Note: the PDK is modified. The flow below ran on ASAP7 with modified .lib files, in which the cells' delays, pin capacitances and power were randomly rescaled. The results are therefore not those of the original ASAP7. The other PDK files (.lef, .gds, wire RC) are unchanged.

===== config.mk =====
export PLATFORM = asap7
export DESIGN_NAME = stats_rd_arb
export DESIGN_NICKNAME = d
export VERILOG_FILES = /design/src/rtl/stats_arb_pkg.sv /design/src/rtl/rr_arb2.sv /design/src/rtl/stats_rd_arb.sv
export SDC_FILE = /design/constraint.sdc
export NUM_CORES = 1
export LEC_CHECK = 0
export ABC_AREA = 0
export BUFFER_PORTS_ARGS = -buffer_cell BUFx2_ASAP7_75t_R
export CORE_MARGIN = 1.5
export CORE_UTILIZATION = 40
export CORNER = TC
export DETAILED_ROUTE_END_ITERATION = 7
export GPL_ROUTABILITY_DRIVEN = 0
export PLACE_DENSITY = 0.66
export SLEW_MARGIN = 5
export SYNTH_ARGS = -nofsm -noshare
export SYNTH_HDL_FRONTEND = slang
export SYNTH_SLANG_ARGS = --single-unit
export TC_NLDM_LIB_FILES = /design/modified/asap7sc7p5t_AO_RVT_TT_nldm_211120.lib /design/modified/asap7sc7p5t_INVBUF_RVT_TT_nldm_220122.lib /design/modified/asap7sc7p5t_OA_RVT_TT_nldm_211120.lib /design/modified/asap7sc7p5t_SIMPLE_RVT_TT_nldm_211120.lib /design/modified/asap7sc7p5t_SEQ_RVT_TT_nldm_220123.lib

===== constraint.sdc =====
# times in ps, capacitances in fF
create_clock -name pcie_clk -period 1808 [get_ports pcie_clk]
set_clock_uncertainty 15 [all_clocks]
set_input_delay 0 -clock pcie_clk [delete_from_list [all_inputs] [get_ports pcie_clk]]
set_output_delay 0 -clock pcie_clk [all_outputs]
set_load 1 [all_outputs]

===== src/rtl/stats_arb_pkg.sv =====
// Shared types and constants for the stats read-port arbiter.
// FSM state encoding, requester count and stats address alignment.
package stats_arb_pkg;

    typedef enum logic [1:0] {
        IDLE  = 2'd0,
        ISSUE = 2'd1,
        WAIT  = 2'd2,
        RESP  = 2'd3
    } state_t;

    localparam int NREQ             = 2;
    localparam int STATS_ALIGN_BITS = 3;

endpackage


===== src/rtl/rr_arb2.sv =====
// Two-input picker with last-grant register.
// Round-robin by default; STATS_RD_ARB_FIXED_PRIO_EN selects strict priority to requester 0.
module rr_arb2
    import stats_arb_pkg::*;
(
    input  logic            clk,
    input  logic            rst,
    input  logic [NREQ-1:0] req,
    input  logic            take,
    output logic [NREQ-1:0] gnt,
    output logic            gnt_idx
);

    logic last_gnt;

    // Reset to 1 so requester 0 wins the first tie.
    always_ff @(posedge clk or posedge rst) begin
        if (rst)
            last_gnt <= 1'b1;
        else if (take)
            last_gnt <= gnt_idx;
    end

    always_comb begin
        gnt_idx = 1'b0;
`ifdef STATS_RD_ARB_FIXED_PRIO_EN
        gnt_idx = req[1] && !req[0];
`else
        if (req == 2'b11)
            gnt_idx = !last_gnt;
        else
            gnt_idx = req[1];
`endif
        gnt = '0;
        if (req != '0)
            gnt = gnt_idx ? 2'b10 : 2'b01;
    end

endmodule


===== src/rtl/stats_rd_arb.sv =====
// Arbitrates the 64-bit stats read port between host register reads and the stats pusher.
// Build option: STATS_RD_ARB_FIXED_PRIO_EN (strict priority instead of round-robin).
module stats_rd_arb
    import stats_arb_pkg::*;
#(
    parameter int ADDR_BITS = 16,
    parameter int RD_LAT    = 1
) (
    input  logic                 pcie_clk,
    input  logic                 rst,
    input  logic [NREQ-1:0]      req_valid,
    input  logic [ADDR_BITS-1:0] req_addr0,
    input  logic [ADDR_BITS-1:0] req_addr1,
    output logic [NREQ-1:0]      req_ready,
    output logic [NREQ-1:0]      resp_valid,
    input  logic [NREQ-1:0]      resp_ready,
    output logic [63:0]          resp_data,
    output logic                 rd_mem_valid,
    output logic                 rd_en_lo,
    output logic                 rd_en_hi,
    output logic [ADDR_BITS-1:0] rd_addr_lo,
    output logic [ADDR_BITS-1:0] rd_addr_hi,
    input  logic [31:0]          rd_data_lo,
    input  logic [31:0]          rd_data_hi,
    output logic [31:0]          gnt_cnt0,
    output logic [31:0]          gnt_cnt1
);

    localparam logic [ADDR_BITS-1:0] ALIGN_MASK = ADDR_BITS'((1 << STATS_ALIGN_BITS) - 1);

    state_t               state, state_nxt;
    logic [NREQ-1:0]      gnt;
    logic                 gnt_idx;
    logic                 accept;
    logic                 owner;
    logic [2:0]           wait_cnt;
    logic                 wait_done;
    logic [ADDR_BITS-1:0] sel_addr;
    logic [ADDR_BITS-1:0] addr_q;

    function automatic logic [31:0] sat_inc(input logic [31:0] v);
        return (v == 32'hFFFF_FFFF) ? v : v + 32'd1;
    endfunction

    rr_arb2 u_arb (
        .clk     (pcie_clk),
        .rst     (rst),
        .req     (req_valid),
        .take    (accept),
        .gnt     (gnt),
        .gnt_idx (gnt_idx)
    );

    assign accept     = (state == IDLE) && !rst && (req_valid != '0);
    assign req_ready  = accept ? gnt : '0;
    assign sel_addr   = gnt_idx ? req_addr1 : req_addr0;
    // Count 0 is the cycle right after ISSUE, so matching RD_LAT gives the 2+RD_LAT response latency.
    assign wait_done  = (state == WAIT) && (wait_cnt == 3'(RD_LAT));
    assign rd_addr_lo = addr_q;
    assign rd_addr_hi = addr_q;

    always_ff @(posedge pcie_clk or posedge rst) begin
        if (rst)
            state <= IDLE;
        else
            state <= state_nxt;
    end

    always_comb begin
        state_nxt    = state;
        rd_mem_valid = 1'b0;
        rd_en_lo     = 1'b0;
        rd_en_hi     = 1'b0;
        resp_valid   = '0;
        case (state)
            IDLE:  if (accept) state_nxt = ISSUE;
            ISSUE: begin
                rd_mem_valid = 1'b1;
                rd_en_lo     = 1'b1;
                rd_en_hi     = 1'b1;
                state_nxt    = WAIT;
            end
            WAIT:  if (wait_done) state_nxt = RESP;
            RESP: begin
                resp_valid[owner] = 1'b1;
                if (resp_ready[owner])
                    state_nxt = IDLE;
            end
            default: state_nxt = IDLE;
        endcase
    end

    always_ff @(posedge pcie_clk or posedge rst) begin
        if (rst) begin
            addr_q    <= '0;
            owner     <= 1'b0;
            wait_cnt  <= '0;
            resp_data <= '0;
            gnt_cnt0  <= '0;
            gnt_cnt1  <= '0;
        end else begin
            if (accept) begin
                addr_q <= sel_addr & ~ALIGN_MASK;
                owner  <= gnt_idx;
                if (gnt_idx)
                    gnt_cnt1 <= sat_inc(gnt_cnt1);
                else
                    gnt_cnt0 <= sat_inc(gnt_cnt0);
            end
            if (state == ISSUE)
                wait_cnt <= '0;
            else if (state == WAIT)
                wait_cnt <= wait_cnt + 3'd1;
            if (wait_done)
                resp_data <= {rd_data_hi, rd_data_lo};
        end
    end

endmodule


===== asap7_excerpts/config.mk =====
# From asap7/config.mk (excerpt)
# A value set with ?= is a default, which the design's own settings replace.
export DONT_USE_CELLS          = *x1p*_ASAP7* *xp*_ASAP7*
export DONT_USE_CELLS          += SDF* ICG*
export PLACE_DENSITY ?= 0.60
export MIN_ROUTING_LAYER       ?= M2
export MIN_CLK_ROUTING_LAYER   ?= M4
export MAX_ROUTING_LAYER       ?= M7

===== asap7_excerpts/tech.lef =====
# From asap7/lef/asap7_tech_1x_201209.lef (excerpt)
LAYER M2
  TYPE ROUTING ;
  DIRECTION HORIZONTAL ;
  WIDTH 0.018 ;
  PITCH 0.045 0.036 ;
END M2
LAYER M3
  TYPE ROUTING ;
  DIRECTION VERTICAL ;
  PITCH 0.036 ;
  WIDTH 0.018 ;
END M3
LAYER M4
  TYPE ROUTING ;
  DIRECTION HORIZONTAL ;
  PITCH 0.048 ;
  WIDTH 0.024 ;
END M4
LAYER M5
  TYPE ROUTING ;
  DIRECTION VERTICAL ;
  PITCH 0.048 ;
  WIDTH 0.024 ;
END M5
LAYER M6
  TYPE ROUTING ;
  DIRECTION HORIZONTAL ;
  PITCH 0.064 ;
  WIDTH 0.032 ;
END M6
LAYER M7
  TYPE ROUTING ;
  DIRECTION VERTICAL ;
  PITCH 0.064 ;
  WIDTH 0.032 ;
  TYPE ROUTING ;
  DIRECTION VERTICAL ;
END M7
# From asap7/lef/asap7sc7p5t_28_R_1x_220121a.lef (excerpt)
SITE asap7sc7p5t
  CLASS CORE ;
  SIZE 0.054 BY 0.270 ;
END asap7sc7p5t

===== asap7_excerpts/setRC.tcl =====
# From asap7/setRC.tcl (excerpt)
# Resistance in kohm and capacitance in fF, per um of wire. Final timing uses extracted values instead.
set_layer_rc -layer M2 -resistance 4.62311E-02 -capacitance 1.84542E-01
set_layer_rc -layer M3 -resistance 3.63251E-02 -capacitance 1.53955E-01
set_layer_rc -layer M4 -resistance 2.03083E-02 -capacitance 1.89434E-01
set_layer_rc -layer M5 -resistance 1.93005E-02 -capacitance 1.71593E-01
set_layer_rc -layer M6 -resistance 1.18619E-02 -capacitance 1.76146E-01
set_layer_rc -layer M7 -resistance 1.25311E-02 -capacitance 1.47030E-01
set_wire_rc -signal -resistance 3.23151E-02 -capacitance 1.73323E-01
set_wire_rc -clock -resistance 5.13971E-02 -capacitance 1.44549E-01

===== asap7_excerpts/modified/cells.lib =====
/* modified .lib (not the original values) */
/* Excerpt of the modified library that the flow read. It holds, for a selection of cell families,
   the type with the most instances after synthesis of run 1. It also covers part of the worst setup
   path after synthesis of run 1. Some of that path's arcs have their delay table, with only the
   index points near the path's slews and loads. Where several tables fit an arc's edges, the
   slowest sets its delay; tables that set no delay on this path are left out. The other tables are
   samples, cut to their first index points. Units and nominal conditions, the same in each file,
   are given once. Everything else is left out. */
/* /design/modified/asap7sc7p5t_AO_RVT_TT_nldm_211120.lib (modified) */
library (asap7sc7p5t_AO_RVT_TT_nldm_211120) {
  delay_model : table_lookup;
  capacitive_load_unit (1,ff);
  leakage_power_unit : "1pW";
  time_unit : "1ps";
  voltage_unit : "1V";
  nom_voltage : 0.7;
  lu_table_template (delay_template_7x7_x1) {
    variable_1 : input_net_transition;
    variable_2 : total_output_net_capacitance;
  }
  cell (AO222x2_ASAP7_75t_R) {
    area : 0.17496;
    leakage_power () {
      value : 289.19;
    }
    pin (Y) {
      direction : output;
      function : "(A1 * A2) + (B1 * B2) + (C1 * C2)";
      timing () {
        related_pin : "A1";
        timing_sense : positive_unate;
        timing_type : combinational;
        cell_rise (delay_template_7x7_x1) {
          index_1 ("5, 10");
          index_2 ("1.44, 2.88, 5.76");
          values ( \
            "34.8517, 40.3319, 49.4497", \
            "36.8246, 42.3001, 51.4364" \
          );
        }
      }
    }
    pin (A1) {
      direction : input;
      capacitance : 0.553439;
    }
    pin (A2) {
      direction : input;
      capacitance : 0.519813;
    }
    pin (B1) {
      direction : input;
      capacitance : 0.549842;
    }
    pin (B2) {
      direction : input;
      capacitance : 0.504036;
    }
    pin (C1) {
      direction : input;
      capacitance : 0.595035;
    }
    pin (C2) {
      direction : input;
      capacitance : 0.551245;
    }
  }
}
/* /design/modified/asap7sc7p5t_INVBUF_RVT_TT_nldm_220122.lib (modified) */
library (asap7sc7p5t_INVBUF_RVT_TT_nldm_211120) {
  lu_table_template (delay_template_7x7_x1) {
    variable_1 : input_net_transition;
    variable_2 : total_output_net_capacitance;
  }
  power_lut_template (power_template_7x7_x1) {
    variable_1 : input_transition_time;
    variable_2 : total_output_net_capacitance;
  }
  cell (BUFx2_ASAP7_75t_R) {
    area : 0.0729;
    leakage_power () {
      value : 111.869;
    }
    pin (Y) {
      direction : output;
      function : "A";
      timing () {
        related_pin : "A";
        timing_sense : positive_unate;
        timing_type : combinational;
        cell_rise (delay_template_7x7_x1) {
          index_1 ("5, 10");
          index_2 ("1.44, 2.88");
          values ( \
            "21.4239, 25.6184", \
            "23.6727, 27.7791" \
          );
        }
      }
    }
    pin (A) {
      direction : input;
      capacitance : 0.454137;
    }
  }
  cell (INVx1_ASAP7_75t_R) {
    area : 0.04374;
    leakage_power () {
      value : 59.8558;
    }
    pin (Y) {
      direction : output;
      function : "!A";
      internal_power () {
        related_pin : "A";
        rise_power (power_template_7x7_x1) {
          index_1 ("5, 10, 20");
          index_2 ("0.72, 1.44");
          values ( \
            "0.203032, 0.208344", \
            "0.194116, 0.199127", \
            "0.19099, 0.194158" \
          );
        }
      }
    }
    pin (A) {
      direction : input;
      capacitance : 0.663323;
    }
  }
  cell (INVx4_ASAP7_75t_R) {
    area : 0.08748;
    pin (Y) {
      direction : output;
      function : "!A";
      timing () {
        related_pin : "A";
        timing_sense : negative_unate;
        timing_type : combinational;
        cell_rise (delay_template_7x7_x1) {
          index_1 ("20, 40, 80, 160");
          index_2 ("2.88, 5.76");
          values ( \
            "20.612, 27.6568", \
            "27.6836, 37.382", \
            "37.2459, 50.5379", \
            "50.2208, 68.8104" \
          );
        }
      }
    }
    pin (A) {
      direction : input;
      capacitance : 2.5;
    }
  }
}
/* /design/modified/asap7sc7p5t_OA_RVT_TT_nldm_211120.lib (modified) */
library (asap7sc7p5t_OA_RVT_TT_nldm_211120) {
  lu_table_template (delay_template_7x7_x1) {
    variable_1 : input_net_transition;
    variable_2 : total_output_net_capacitance;
  }
  cell (OA21x2_ASAP7_75t_R) {
    area : 0.10206;
    leakage_power () {
      value : 131.588;
    }
    pin (Y) {
      direction : output;
      function : "(A1 * B) + (A2 * B)";
      timing () {
        related_pin : "A1";
        timing_sense : positive_unate;
        timing_type : combinational;
        cell_rise (delay_template_7x7_x1) {
          index_1 ("5, 10, 20");
          index_2 ("1.44, 2.88");
          values ( \
            "34.2869, 40.2817", \
            "36.7591, 42.7498", \
            "42.1401, 48.0398" \
          );
        }
      }
    }
    pin (A1) {
      direction : input;
      capacitance : 0.54359;
    }
    pin (A2) {
      direction : input;
      capacitance : 0.573193;
    }
    pin (B) {
      direction : input;
      capacitance : 0.561201;
    }
  }
}
/* /design/modified/asap7sc7p5t_SIMPLE_RVT_TT_nldm_211120.lib (modified) */
library (asap7sc7p5t_SIMPLE_RVT_TT_nldm_211120) {
  lu_table_template (delay_template_7x7_x1) {
    variable_1 : input_net_transition;
    variable_2 : total_output_net_capacitance;
  }
  power_lut_template (power_template_7x7_x1) {
    variable_1 : input_transition_time;
    variable_2 : total_output_net_capacitance;
  }
  cell (AND3x1_ASAP7_75t_R) {
    area : 0.08748;
    leakage_power () {
      value : 130.988;
    }
    pin (Y) {
      direction : output;
      function : "(A * B * C)";
    }
    pin (A) {
      direction : input;
      capacitance : 0.60155;
    }
    pin (B) {
      direction : input;
      capacitance : 0.564075;
    }
    pin (C) {
      direction : input;
      capacitance : 0.563336;
    }
  }
  cell (AND3x2_ASAP7_75t_R) {
    area : 0.10206;
    pin (Y) {
      direction : output;
      function : "(A * B * C)";
      timing () {
        related_pin : "C";
        timing_sense : positive_unate;
        timing_type : combinational;
        cell_rise (delay_template_7x7_x1) {
          index_1 ("20, 40, 80");
          index_2 ("1.44, 2.88");
          values ( \
            "59.3336, 67.3556", \
            "65.3754, 73.4888", \
            "74.9212, 83.2282" \
          );
        }
      }
    }
    pin (A) {
      direction : input;
      capacitance : 0.602267;
    }
    pin (B) {
      direction : input;
      capacitance : 0.561821;
    }
    pin (C) {
      direction : input;
      capacitance : 0.595796;
    }
  }
  cell (NAND2x1_ASAP7_75t_R) {
    area : 0.08748;
    leakage_power () {
      value : 110.395;
    }
    pin (Y) {
      direction : output;
      function : "(!A) + (!B)";
      timing () {
        related_pin : "A";
        timing_sense : negative_unate;
        timing_type : combinational;
        cell_rise (delay_template_7x7_x1) {
          index_1 ("5, 10, 20");
          index_2 ("0.72, 1.44, 2.88");
          values ( \
            "19.6127, 25.2151, 36.1421", \
            "22.8548, 28.6411, 39.5316", \
            "29.7688, 35.446, 46.4715" \
          );
        }
      }
    }
    pin (A) {
      direction : input;
      capacitance : 1.0991;
    }
    pin (B) {
      direction : input;
      capacitance : 1.09927;
    }
  }
  cell (NOR2x1_ASAP7_75t_R) {
    area : 0.08748;
    leakage_power () {
      value : 55.8027;
    }
    pin (Y) {
      direction : output;
      function : "(!A * !B)";
      timing () {
        related_pin : "A";
        timing_sense : negative_unate;
        timing_type : combinational;
        cell_rise (delay_template_7x7_x1) {
          index_1 ("5, 10, 20");
          index_2 ("0.72, 1.44");
          values ( \
            "11.1104, 14.469", \
            "12.9104, 16.2955", \
            "15.7682, 19.535" \
          );
        }
      }
    }
    pin (A) {
      direction : input;
      capacitance : 1.17159;
    }
    pin (B) {
      direction : input;
      capacitance : 1.1901;
    }
  }
  cell (OR4x1_ASAP7_75t_R) {
    area : 0.10206;
    leakage_power () {
      value : 108.369;
    }
    pin (Y) {
      direction : output;
      function : "(A) + (B) + (C) + (D)";
    }
    pin (A) {
      direction : input;
      capacitance : 0.572328;
    }
    pin (B) {
      direction : input;
      capacitance : 0.529781;
    }
    pin (C) {
      direction : input;
      capacitance : 0.525866;
    }
    pin (D) {
      direction : input;
      capacitance : 0.544543;
    }
  }
  cell (OR4x2_ASAP7_75t_R) {
    area : 0.11664;
    pin (Y) {
      direction : output;
      function : "(A) + (B) + (C) + (D)";
      timing () {
        related_pin : "D";
        timing_sense : positive_unate;
        timing_type : combinational;
        cell_fall (delay_template_7x7_x1) {
          index_1 ("10, 20");
          index_2 ("2.88, 5.76, 11.52, 23.04");
          values ( \
            "75.2662, 86.1585, 103.776, 134.17", \
            "77.981, 88.894, 106.513, 136.89" \
          );
        }
      }
    }
    pin (A) {
      direction : input;
      capacitance : 0.570482;
    }
    pin (B) {
      direction : input;
      capacitance : 0.529514;
    }
    pin (C) {
      direction : input;
      capacitance : 0.526391;
    }
    pin (D) {
      direction : input;
      capacitance : 0.543108;
    }
  }
  cell (TIEHIx1_ASAP7_75t_R) {
    area : 0.04374;
    leakage_power () {
      value : 0.710235;
    }
    pin (H) {
      direction : output;
      function : "1";
    }
  }
  cell (XNOR2x1_ASAP7_75t_R) {
    area : 0.17496;
    pin (Y) {
      direction : output;
      function : "(A * B) + (!A * !B)";
      timing () {
        related_pin : "B";
        timing_sense : positive_unate;
        timing_type : combinational;
        when : "A";
        cell_rise (delay_template_7x7_x1) {
          index_1 ("20, 40");
          index_2 ("0.72, 1.44");
          values ( \
            "30.3623, 33.0605", \
            "35.3269, 38.1435" \
          );
        }
      }
    }
    pin (A) {
      direction : input;
      capacitance : 1.15487;
    }
    pin (B) {
      direction : input;
      capacitance : 1.15243;
    }
  }
  cell (XNOR2x2_ASAP7_75t_R) {
    area : 0.16038;
    leakage_power () {
      value : 196.326;
    }
    pin (Y) {
      direction : output;
      function : "(A * B) + (!A * !B)";
      internal_power () {
        related_pin : "B";
        when : "!A";
        rise_power (power_template_7x7_x1) {
          index_1 ("5, 10");
          index_2 ("1.44, 2.88");
          values ( \
            "0.479897, 0.487578", \
            "0.476017, 0.48338" \
          );
        }
      }
    }
    pin (A) {
      direction : input;
      capacitance : 0.739218;
    }
    pin (B) {
      direction : input;
      capacitance : 0.714664;
    }
  }
}
/* /design/modified/asap7sc7p5t_SEQ_RVT_TT_nldm_220123.lib (modified) */
library (asap7sc7p5t_SEQ_RVT_TT_nldm_220123) {
  lu_table_template (delay_template_7x7) {
    variable_1 : input_net_transition;
    variable_2 : total_output_net_capacitance;
  }
  power_lut_template (passive_power_template_7x1) {
    variable_1 : input_transition_time;
  }
  cell (DFFASRHQNx1_ASAP7_75t_R) {
    area : 0.37908;
    leakage_power () {
      value : 248.157;
    }
    pin (QN) {
      direction : output;
      function : "IQN";
      timing () {
        related_pin : "CLK";
        timing_sense : non_unate;
        timing_type : rising_edge;
        cell_fall (delay_template_7x7) {
          index_1 ("5, 10");
          index_2 ("1.44, 2.88, 5.76");
          values ( \
            "98.8261, 114.267, 137.097", \
            "101.758, 117.207, 140.037" \
          );
        }
      }
    }
    pin (CLK) {
      direction : input;
      capacitance : 0.453641;
      internal_power () {
        when : "(!D * !RESETN * !SETN * !QN)";
        rise_power (passive_power_template_7x1) {
          index_1 ("5, 10");
          values ( \
            "0.464604, 0.459548" \
          );
        }
      }
    }
    pin (D) {
      direction : input;
      capacitance : 0.550445;
    }
    pin (RESETN) {
      direction : input;
      capacitance : 0.724994;
    }
    pin (SETN) {
      direction : input;
      capacitance : 1.05786;
    }
    ff (IQN,IQNN) {
      clear : "!SETN";
      clocked_on : "CLK";
      next_state : "!D";
      preset : "!RESETN";
    }
  }
}

(results with the modified .lib)
## The excerpt's cells in the synthesized netlist of run 1

Instances and area:

| cell | count | area (um^2) |
|---|---|---|
| INVx1 | 153 | 6.692 |
| DFFASRHQNx1 | 148 | 56.104 |
| NAND2x1 | 68 | 5.949 |
| OA21x2 | 65 | 6.634 |
| XNOR2x2 | 51 | 8.179 |
| BUFx2 | 51 | 3.718 |
| OR4x1 | 40 | 4.082 |
| NOR2x1 | 22 | 1.925 |
| AND3x1 | 16 | 1.400 |
| AO222x2 | 13 | 2.274 |
| XNOR2x1 | 7 | 1.225 |
| OR4x2 | 1 | 0.117 |
| AND3x2 | 1 | 0.102 |
| INVx4 | 1 | 0.087 |
| TIEHIx1 | 1 | 0.044 |
| other types (20) | 112 | 11.926 |
| all cells | 750 | 110.458 |

## Worst setup path after synthesis of run 1, arc by arc

Ideal clock, no wire load.

- Path kind: register to register
- Clock arrival at the launching flip-flop: 0.0 ps

Arc by arc:

| cell | pins | edges | slew at the input (ps) | load (fF) | cell delay (ps) | arrival at the output (ps) |
|---|---|---|---|---|---|---|
| DFFASRHQNx1 | CLK to QN | rise to fall | 0.0 | 3.22 | 114.0 | 114.0 |
| AND2x2 | A to Y | fall to fall | 68.6 | 0.54 | 70.4 | 184.5 |
| OR4x2 | D to Y | fall to fall | 17.9 | 6.20 | 89.7 | 274.1 |
| INVx4 | A to Y | fall to rise | 50.0 | 2.90 | 30.2 | 304.3 |
| AND5x2 | C to Y | rise to rise | 34.3 | 3.25 | 91.6 | 395.9 |
| AND3x2 | C to Y | rise to rise | 48.4 | 2.33 | 72.5 | 468.4 |
| XNOR2x1 | B to Y | rise to rise | 36.9 | 0.55 | 33.9 | 502.3 |

- Arrival: 502.3 ps
- Required time: 1746.3 ps
- Slack: 1244.0 ps

(results with the modified .lib)
==> flow_metrics.tcl, run 1 <==
set metrics [dict create \
    drive_above_1_share_pct 56.3 \
    fillers 1308 \
    regArea_um2 56.1 \
    io_buffers 256 \
    yosysSeqAreaShare_pct 50.8 \
    cts_sinks 148 \
    crit_path_max_fanout 14 \
    clk_pin_slew_worst_paths_ps 19 \
    maxSlewViolCount 0 \
    die_w_um 19.6 \
    syn2layout_area_growth_pct 54.6 \
    p_per_area_nw_per_um2 3950 \
    track_usage_pct 8.85 \
    worst_pin_slew_ps 301 \
    grt_pass1_vias 8759 \
    rr_worst_depth 8 \
    vdd_ir_drop_max_mv 2.80 \
    cts_buffers 17 \
    finalCritPeriodShare_pct 43.0 \
    coreArea_um2 273 \
    avgSynthCellArea_um2 0.147 \
    reg2reg_from "state[0]" \
    layout_commonest_cell "BUFx2" \
    syn_inst 750 \
    cts_resized 0 \
    yosysTopAreaCellShare_pct 50.8 \
    vias 10300 \
    final.setup.tns_ps 0 \
    period_needed_ps 777 \
    finalSetupViolations 0 \
    place_ws_ps 1112 \
    critical_path.endpoint "rd_addr_hi[9]" \
    num_antenna_cells 0 \
    arrival_ps 854 \
    antenna_left 0 \
    max_freq_mhz 1290 \
    start_util_pct 40.5 \
    rrSetupSlack_ps 1031 \
    wl_m4_um 442 \
    pin_count 269 \
    syn-cell-area_um2 110 \
    cts_max_level 4 \
    grt_max_degree 98 \
    drc 0 \
    whs_ps -0.888 \
    m2Wirelength_um 1140 \
    rr_endpoint "rd_addr_hi[9]" \
    fp-row-count 61 \
    mostFrequentLayoutCells "680 x BUFx2, 152 x INVx1, 148 x DFFASRHQNx1, 148 x TIEHIx1, 68 x NAND2x1" \
    hold_class "primary input to asynchronous set/reset pin" \
    vias_per_cell 6.13 \
    synth_seq_cells 148 \
    synth_area_leaders "DFFASRHQNx1 51%, XNOR2x2 7.4%, INVx1 6.1%" \
    grt-ovfl-total 0 \
    rsz0062_at_grt "no" \
    multi_input_area_um2 42.9 \
    final-hold-violation-count 4 \
    drt_wl_total_um 3320 \
    layout.nets 1651 \
    status "finished, violations left" \
    wl_m3_um 1590 \
    final_area_um2 171 \
    endpoint_kind "flop" \
    dp_hpwl_um 1960 \
    cts-root-buf "BUFx4" \
    yosysTopAreaCell "DFFASRHQNx1" \
    crit_required_ps 1885 \
    cts_buffer_depth 2 \
    cts_tree "done" \
    drt_pass1_iterations 4 \
    die_area_um2 385 \
    violations "hold timing" \
    drt-initial-drc-count 213 \
    setup_ws_ps 1031 \
    crit_type "flop to flop" \
    slew_headroom_pct 5.80 \
    p_leak_uw 0.116 \
    crit_path_start_kind "flop" \
    wl_per_cell_um 1.97 \
    die_h_um 19.6 \
    critPathLaunch "state[0]" \
    synth_cell_types 35 \
    drv_cap 0 \
    yosysWarnings 1 \
    grt_pass1_wl_um 4440 \
    place_area_um2 135 \
    clock_latency_ps 104 \
]
cell families (layout without fill, tap and decap cells):
kind of cell / count (synthesis) / count (layout) / synth area share, %
compound gates: 95 / 95 / 9.75
xor+xnor: 58 / 58 / 8.51
buf+inv: 212 / 872 / 10.3
flops: 148 / 148 / 50.8
other cells: 2 / 154 / 0.0792
simple gates: 235 / 235 / 20.5
area by class of cell:
cell class,instances,share of cell area (%)
clock buffers,20,2.15
well taps,122,2.08
inverters,156,4.06
tie cells,154,3.94
flip-flops and latches,148,32.8
repair buffers,684,29.3
multi-input cells,388,25.1
clock inverters,12,0.538
synth_stat cells (all sizes together):
master and number:
INV 156, DFFASRHQN 148, NAND2 69, OA21 65, XNOR2 58, BUF 56
OR4 41, OR3 29, NOR2 22, AND3 17, OR2 15, AO222 13
OR5 13, AND4 12, AND2 8, NOR3 6, AOI21 5, OAI21 5
AO21 4, AND5 3, AO32 2, OA211 1, TIEHI 1, TIELO 1
power by group:
part	total [µW]	switching [µW]	leakage (µW)	internal [µW]
clock network	119	38.4	0.00557	81.1
registers	259	26.6	0.0230	233
logic	296	88.1	0.0876	208
total	675	153	0.116	522
how the worst min path moves through the flow:
stage | startpoint | to | depth (start not counted)
after detailed placement | rd_data_hi[4] | resp_data[36] | 2
after floorplan | rd_data_lo[0] | resp_data[0] | 1
final | rst | resp_data[53] | 6
after CTS | req_addr1[14] | rd_addr_hi[14] | 3
after global routing | rst | owner | 6
after global placement | req_addr0[11] | rd_addr_hi[11] | 2
stage by stage:
step	total power, µW	std cells	hold slack, ps	util [%]
6_report	675	1684	-0.888	62.6
4_1_cts	648	1516	-71.7	58.1
2_1_floorplan	402	902	2.55	-
5_1_grt	691	1684	2.34	62.6
3_3_place_gp	462	1229	24.4	49.6
3_5_place_dp	464	1229	24.7	49.6
layer usage:
layer / part of all wire [%] / vias up / global-route usage [%]
M3: 48 / 816 / 17.0
M2: 34 / 5537 / 20.6
M6: 0 / 0 / 0
M5: 4.3 / 0 / 2.44
M4: 13 / 150 / 3.60
M1: - / 3827 / -
M7: 0 / - / 0
sequential cells by signal, indices dropped and copies added (netlist names):
register        count
u_arb.last_gnt      1
gnt_cnt0           32
resp_data          64
state               2
owner               1
wait_cnt            3
rd_addr_hi         13
gnt_cnt1           32
critical path, cell delays in order (launching register included):
cell and delay [ps]:
DFFASRHQNx1 163, NAND2x2 71, NOR2x1 41, NAND2x1 116
INVx1 181, AO222x2 97, BUFx2 29, BUFx2 22
BUFx2 23
timing repair:
item                                    4_1_cts  5_1_grt
hold endpoints to repair                    118       74
hold buffers                                255      168
endpoints found under the setup margin        0        0
setup buffers                                 0        0
Power figures use the tool's default switching activity.
==> run 2, diff against run 1 <==
Clock period 1808 ps to 775 ps, I/O delays scaled along.
(results with the modified .lib)
==> run 2 against run 1 <==
  * Flip-flop and latch count unchanged
  * Critical path depth unchanged
  * Routed wire length increased by 0.36%
  * Sequential power increased by 130%
  * Register-to-register slack got worse by 960 ps
  * Cell area increased by 0.67%
  * First-iteration DRC count decreased by 13%
  * Combinational power increased by 140%
  * The flow now finishes without violations
  * Largest power group unchanged
  * Critical path type unchanged
  * Largest cell class unchanged
  * Via count increased by 0.60%
  * Worst setup slack got worse by 960 ps
  * Clock-buffer cell count unchanged
==> flow_metrics.tcl, run 2 (synthesis gave the netlist of run 1 again) <==
set metrics [dict create \
    clk_pin_slew_worst_paths_ps 19 \
    whs_path_depth 5 \
    vias 10400 \
    clkPwrFrac_pct 18.1 \
    pin_count 269 \
    swShare_pct 22.9 \
    p_comb_share_pct 44.1 \
    drt-initial-drc-count 186 \
    cts_setup_buffers 0 \
    cts_buffer_depth 2 \
    place_ws_ps 145 \
    antenna_left 0 \
    final_area_um2 172 \
    dp_hpwl_um 2000 \
    reg2reg_from "state[1]" \
    period_needed_ps 702 \
    drc 0 \
    die_h_um 19.6 \
    p_per_area_nw_per_um2 9240 \
    syn2layout_area_growth_pct 55.7 \
    die_area_um2 385 \
    hold_buffers 255 \
    rr_worst_depth 8 \
    cts-root-buf "BUFx4" \
    rrSetupSlack_ps 73 \
    drv_cap 0 \
    hold_class "primary input to flop" \
    crit_type "flop to flop" \
    crit_path_start_kind "flop" \
    crit_path_max_fanout 14 \
    grt_max_degree 86 \
    grt_pass1_vias 8693 \
    whs_ps 6.12 \
    max_freq_mhz 1430 \
    maxSlewViolCount 0 \
    p_sw_uw 364 \
    fp-row-count 61 \
    drive_above_1_share_pct 56.4 \
    cts_max_level 4 \
    vias_per_cell 6.15 \
    reg_top3 "resp_data x64, gnt_cnt0 x32, gnt_cnt1 x32" \
    arrival_ps 779 \
    start_util_pct 40.5 \
    status "completed" \
    mostFrequentLayoutCells "680 x BUFx2, 152 x INVx1, 148 x DFFASRHQNx1, 148 x TIEHIx1, 68 x NAND2x1" \
    rr_endpoint "rd_addr_hi[9]" \
    vdd_ir_drop_max_mv 7.50 \
    finalSetupViolations 0 \
    min_to "gnt_cnt1[9]" \
    largest_register_ffs 64 \
    p_int_uw 1230 \
    clock_latency_ps 104 \
    grt-ovfl-total 0 \
    crit_required_ps 852 \
    cts_tree "done" \
    track_usage_pct 8.96 \
    cts_buffers 17 \
    rsz0062_at_grt "no" \
    coreArea_um2 273 \
    io_buffers 256 \
    p_seq_share_pct 37.8 \
    largest_register "resp_data" \
    endpoint_kind "flop" \
    dpl.cell_count 1235 \
    final-hold-violation-count 0 \
    drt_wl_total_um 3330 \
    final_cells 1690 \
    num_antenna_cells 0 \
    slew_headroom_pct 23.0 \
    final.setup.tns_ps 0 \
    wl_per_cell_um 1.97 \
    setup_ws_ps 73.5 \
    p_leak_uw 0.118 \
    grt_pass1_wl_um 4500 \
    min_from "req_valid[1]" \
    place_area_um2 136 \
    die_w_um 19.6 \
    finalCritPeriodShare_pct 90.5 \
    layout.nets 1657 \
    drt_pass1_iterations 4 \
    worst_pin_slew_ps 247 \
    cts_sinks 148 \
    layout_commonest_cell "BUFx2" \
]
-- run 2: power by group through the flow --
stage          clock, µW  combinational, µW  sequential, µW
6_report             287                701             601
5_1_grt              298                726             605
4_1_cts              290                640             598
3_5_place_dp           0                481             608
3_3_place_gp           0                479             607
2_1_floorplan          0                331             603
-- run 2: how the worst max path moves through the flow --
stage	startpoint	to	slack, ps	cells after the start
after floorplan	rst	u_arb.last_gnt	165	1
after global placement	u_arb.last_gnt	gnt_cnt0[29]	148	6
after detailed placement	u_arb.last_gnt	gnt_cnt0[25]	145	6
after CTS	state[1]	req_ready[1]	80	5
after global routing	state[1]	rd_addr_hi[9]	44	8
final	state[1]	rd_addr_hi[9]	73	8
-- run 2: layout make-up --
type	instances	area (µm²)
fill	1310	101
multi-input combinational	388	42.9
timing repair buffer	690	50.7
clock buffer	20	3.63
tie	154	6.74
tap	122	3.56
sequential	148	56.1
inverter	156	7.00
clock inverter	12	1.31
-- run 2: metrics by stage --
stage | power (µW) | utilization, %
2_1_floorplan | 934 | -
3_5_place_dp | 1090 | 49.8
5_1_grt | 1630 | 63.0
4_1_cts | 1530 | 58.5
6_report | 1590 | 63.0
3_3_place_gp | 1090 | 49.8
-- run 2: metal layers --
layer  vias to the layer above  GRT usage [%]  wire [µm]
M3                         815           16.9       1610
M1                        3839              -          -
M2                        5583           21.6       1160
M7                           -              0          0
M6                           0              0          1
M4                         153           3.11        414
M5                           2           2.56        137
-- run 2: worst max-delay path, stage by stage, from the launching register on --
cell	delay, ps
DFFASRHQNx1	121
NAND2x2	60
NOR2x1	37
NAND2x1	109
INVx1	173
AO222x2	94
BUFx2	28
BUFx2	24
BUFx2	24
==> run 3, diff against run 2 <==
Settings changed: HOLD_SLACK_MARGIN set to 15.0.
(results with the modified .lib)
==> run 3 against run 2 <==
  * Flip-flop and latch count unchanged
  * Maximum frequency down 1.7%
  * Utilization up 0.75 points
  * Cell count up 1.7%
  * Cell area up 1.2%
  * Global-route usage about the same
  * Largest cell class unchanged
  * First-iteration DRC count down 17%
==> flow_metrics.tcl, run 3 (synthesis gave the netlist of run 1 again) <==
set metrics [dict create \
    cts-root-buf "BUFx4" \
    p_per_area_nw_per_um2 9180 \
    cts_max_level 4 \
    start_util_pct 40.5 \
    cts_tree "done" \
    cts_sinks 148 \
    layout_commonest_cell "BUFx2" \
    wl_per_cell_um 1.98 \
    status "completed" \
    vias_per_cell 6.11 \
    die_w_um 19.6 \
    drt-initial-drc-count 154 \
    pin_count 269 \
    antenna_left 0 \
    drv_cap 0 \
    worst_pin_slew_ps 243 \
    die_h_um 19.6 \
    rsz0062_at_grt "no" \
    grt_max_degree 86 \
    maxSlewViolCount 0 \
    num_antenna_cells 0 \
    finalSetupViolations 0 \
    endpoint_kind "flop" \
    drive_above_1_share_pct 57.2 \
    vias 10500 \
    largest_register "resp_data" \
    arrival_ps 793 \
    crit_path_start_kind "flop" \
    fp-row-count 61 \
    hold_class "primary input to flop" \
    vdd_ir_drop_max_mv 6.34 \
    die_area_um2 385 \
    p_leak_uw 0.119 \
    cts_buffer_depth 2 \
    drc 0 \
    track_usage_pct 8.96 \
    crit_path_max_fanout 14 \
    coreArea_um2 273 \
    clock_latency_ps 104 \
    clk_pin_slew_worst_paths_ps 21 \
    cts_buffers 17 \
    max_freq_mhz 1400 \
    final-hold-violation-count 0 \
    syn2layout_area_growth_pct 57.5 \
    largest_register_ffs 64 \
    mostFrequentLayoutCells "708 x BUFx2, 152 x INVx1, 148 x DFFASRHQNx1, 148 x TIEHIx1, 68 x NAND2x1" \
    io_buffers 256 \
    slew_headroom_pct 24.0 \
    period_needed_ps 714 \
    dp_hpwl_um 2000 \
    reg_top3 "resp_data x64, gnt_cnt0 x32, gnt_cnt1 x32" \
    grt_pass1_wl_um 4500 \
    drt_pass1_iterations 4 \
    grt_pass1_vias 8748 \
    crit_type "flop to flop" \
    layout.nets 1685 \
    crit_required_ps 854 \
    finalCritPeriodShare_pct 92.1 \
    dpl.cell_count 1235 \
    drt_wl_total_um 3400 \
    final_cells 1718 \
    grt-ovfl-total 0 \
    final.setup.tns_ps 0 \
]
==> run 3: changes by cell type in the layout (fill, tap and decap cells not counted), sizes merged <==
cell	before	now
BUF	710	738
==> run 3: where the power goes <==
| group | switching [µW] | leakage [µW] | total (µW) | internal (µW) |
|---|---|---|---|---|
| clock network | 96.5 | 0.00589 | 287 | 191 |
| logic | 211 | 0.0906 | 708 | 497 |
| registers | 58.9 | 0.0230 | 601 | 542 |
==> run 3: stage by stage <==
stage	power [µW]	hold slack, ps	worst slack, ps	instance area, µm²	utilization (%)
after detailed placement	1090	24.7	145	136	49.8
final	1600	20.1	61.2	174	63.7
after global placement	1090	24.5	148	136	49.8
after CTS	1530	-69.4	80.3	160	58.5
after floorplan	934	2.55	165	117	-
after global routing	1640	14.3	32.0	174	63.7
==> run 3: worst max-delay path: stages, from the launching register on <==
cell and delay [ps]:
DFFASRHQNx1 121, NAND2x2 59, NOR2x1 36, NAND2x1 109, INVx1 173, AO222x2 95, BUFx2 28, BUFx2 22
BUFx2 22, BUFx2 23
==> run 3: cell type report <==
type	instances	area, µm²
Clock buffer	20	3.63
Clock inverter	12	1.31
Fill cell	1304	99.1
Inverter	156	7.00
Tap cell	122	3.56
Sequential cell	148	56.1
Multi-Input combinational cell	388	42.9
Tie cell	154	6.74
Timing Repair Buffer	718	52.8
==> run 3: what timing repair did <==
item,CTS,global route
setup buffers,0,0
hold endpoints to repair,170,75
hold buffers,256,195
setup endpoints to repair,0,0
==> run 3: per-layer routing <==
metal	vias up	track usage, %	routed length (µm)
M1	3894	-	-
M2	5642	21.7	1180
M3	813	16.9	1650
M4	145	3.03	431
M5	0	2.53	141
M6	0	0	0
M7	-	0	0
==> run 3: worst paths after layout <==
kind / slack (ps) / depth (start not counted) / to / startpoint
setup / recovery: 61 / 9 / rd_addr_hi[14] / state[1]
hold / removal: 20 / 7 / rd_addr_hi[13] / req_addr0[13]
setup reg to reg: 61 / 9 / rd_addr_hi[14] / state[1]
hold reg to reg: 93 / 1 / gnt_cnt1[31] / gnt_cnt1[31]
max in group asynchronous: 577 / 9 / rd_addr_hi[4] / rst
min in group asynchronous: 22 / 8 / u_arb.last_gnt / rst
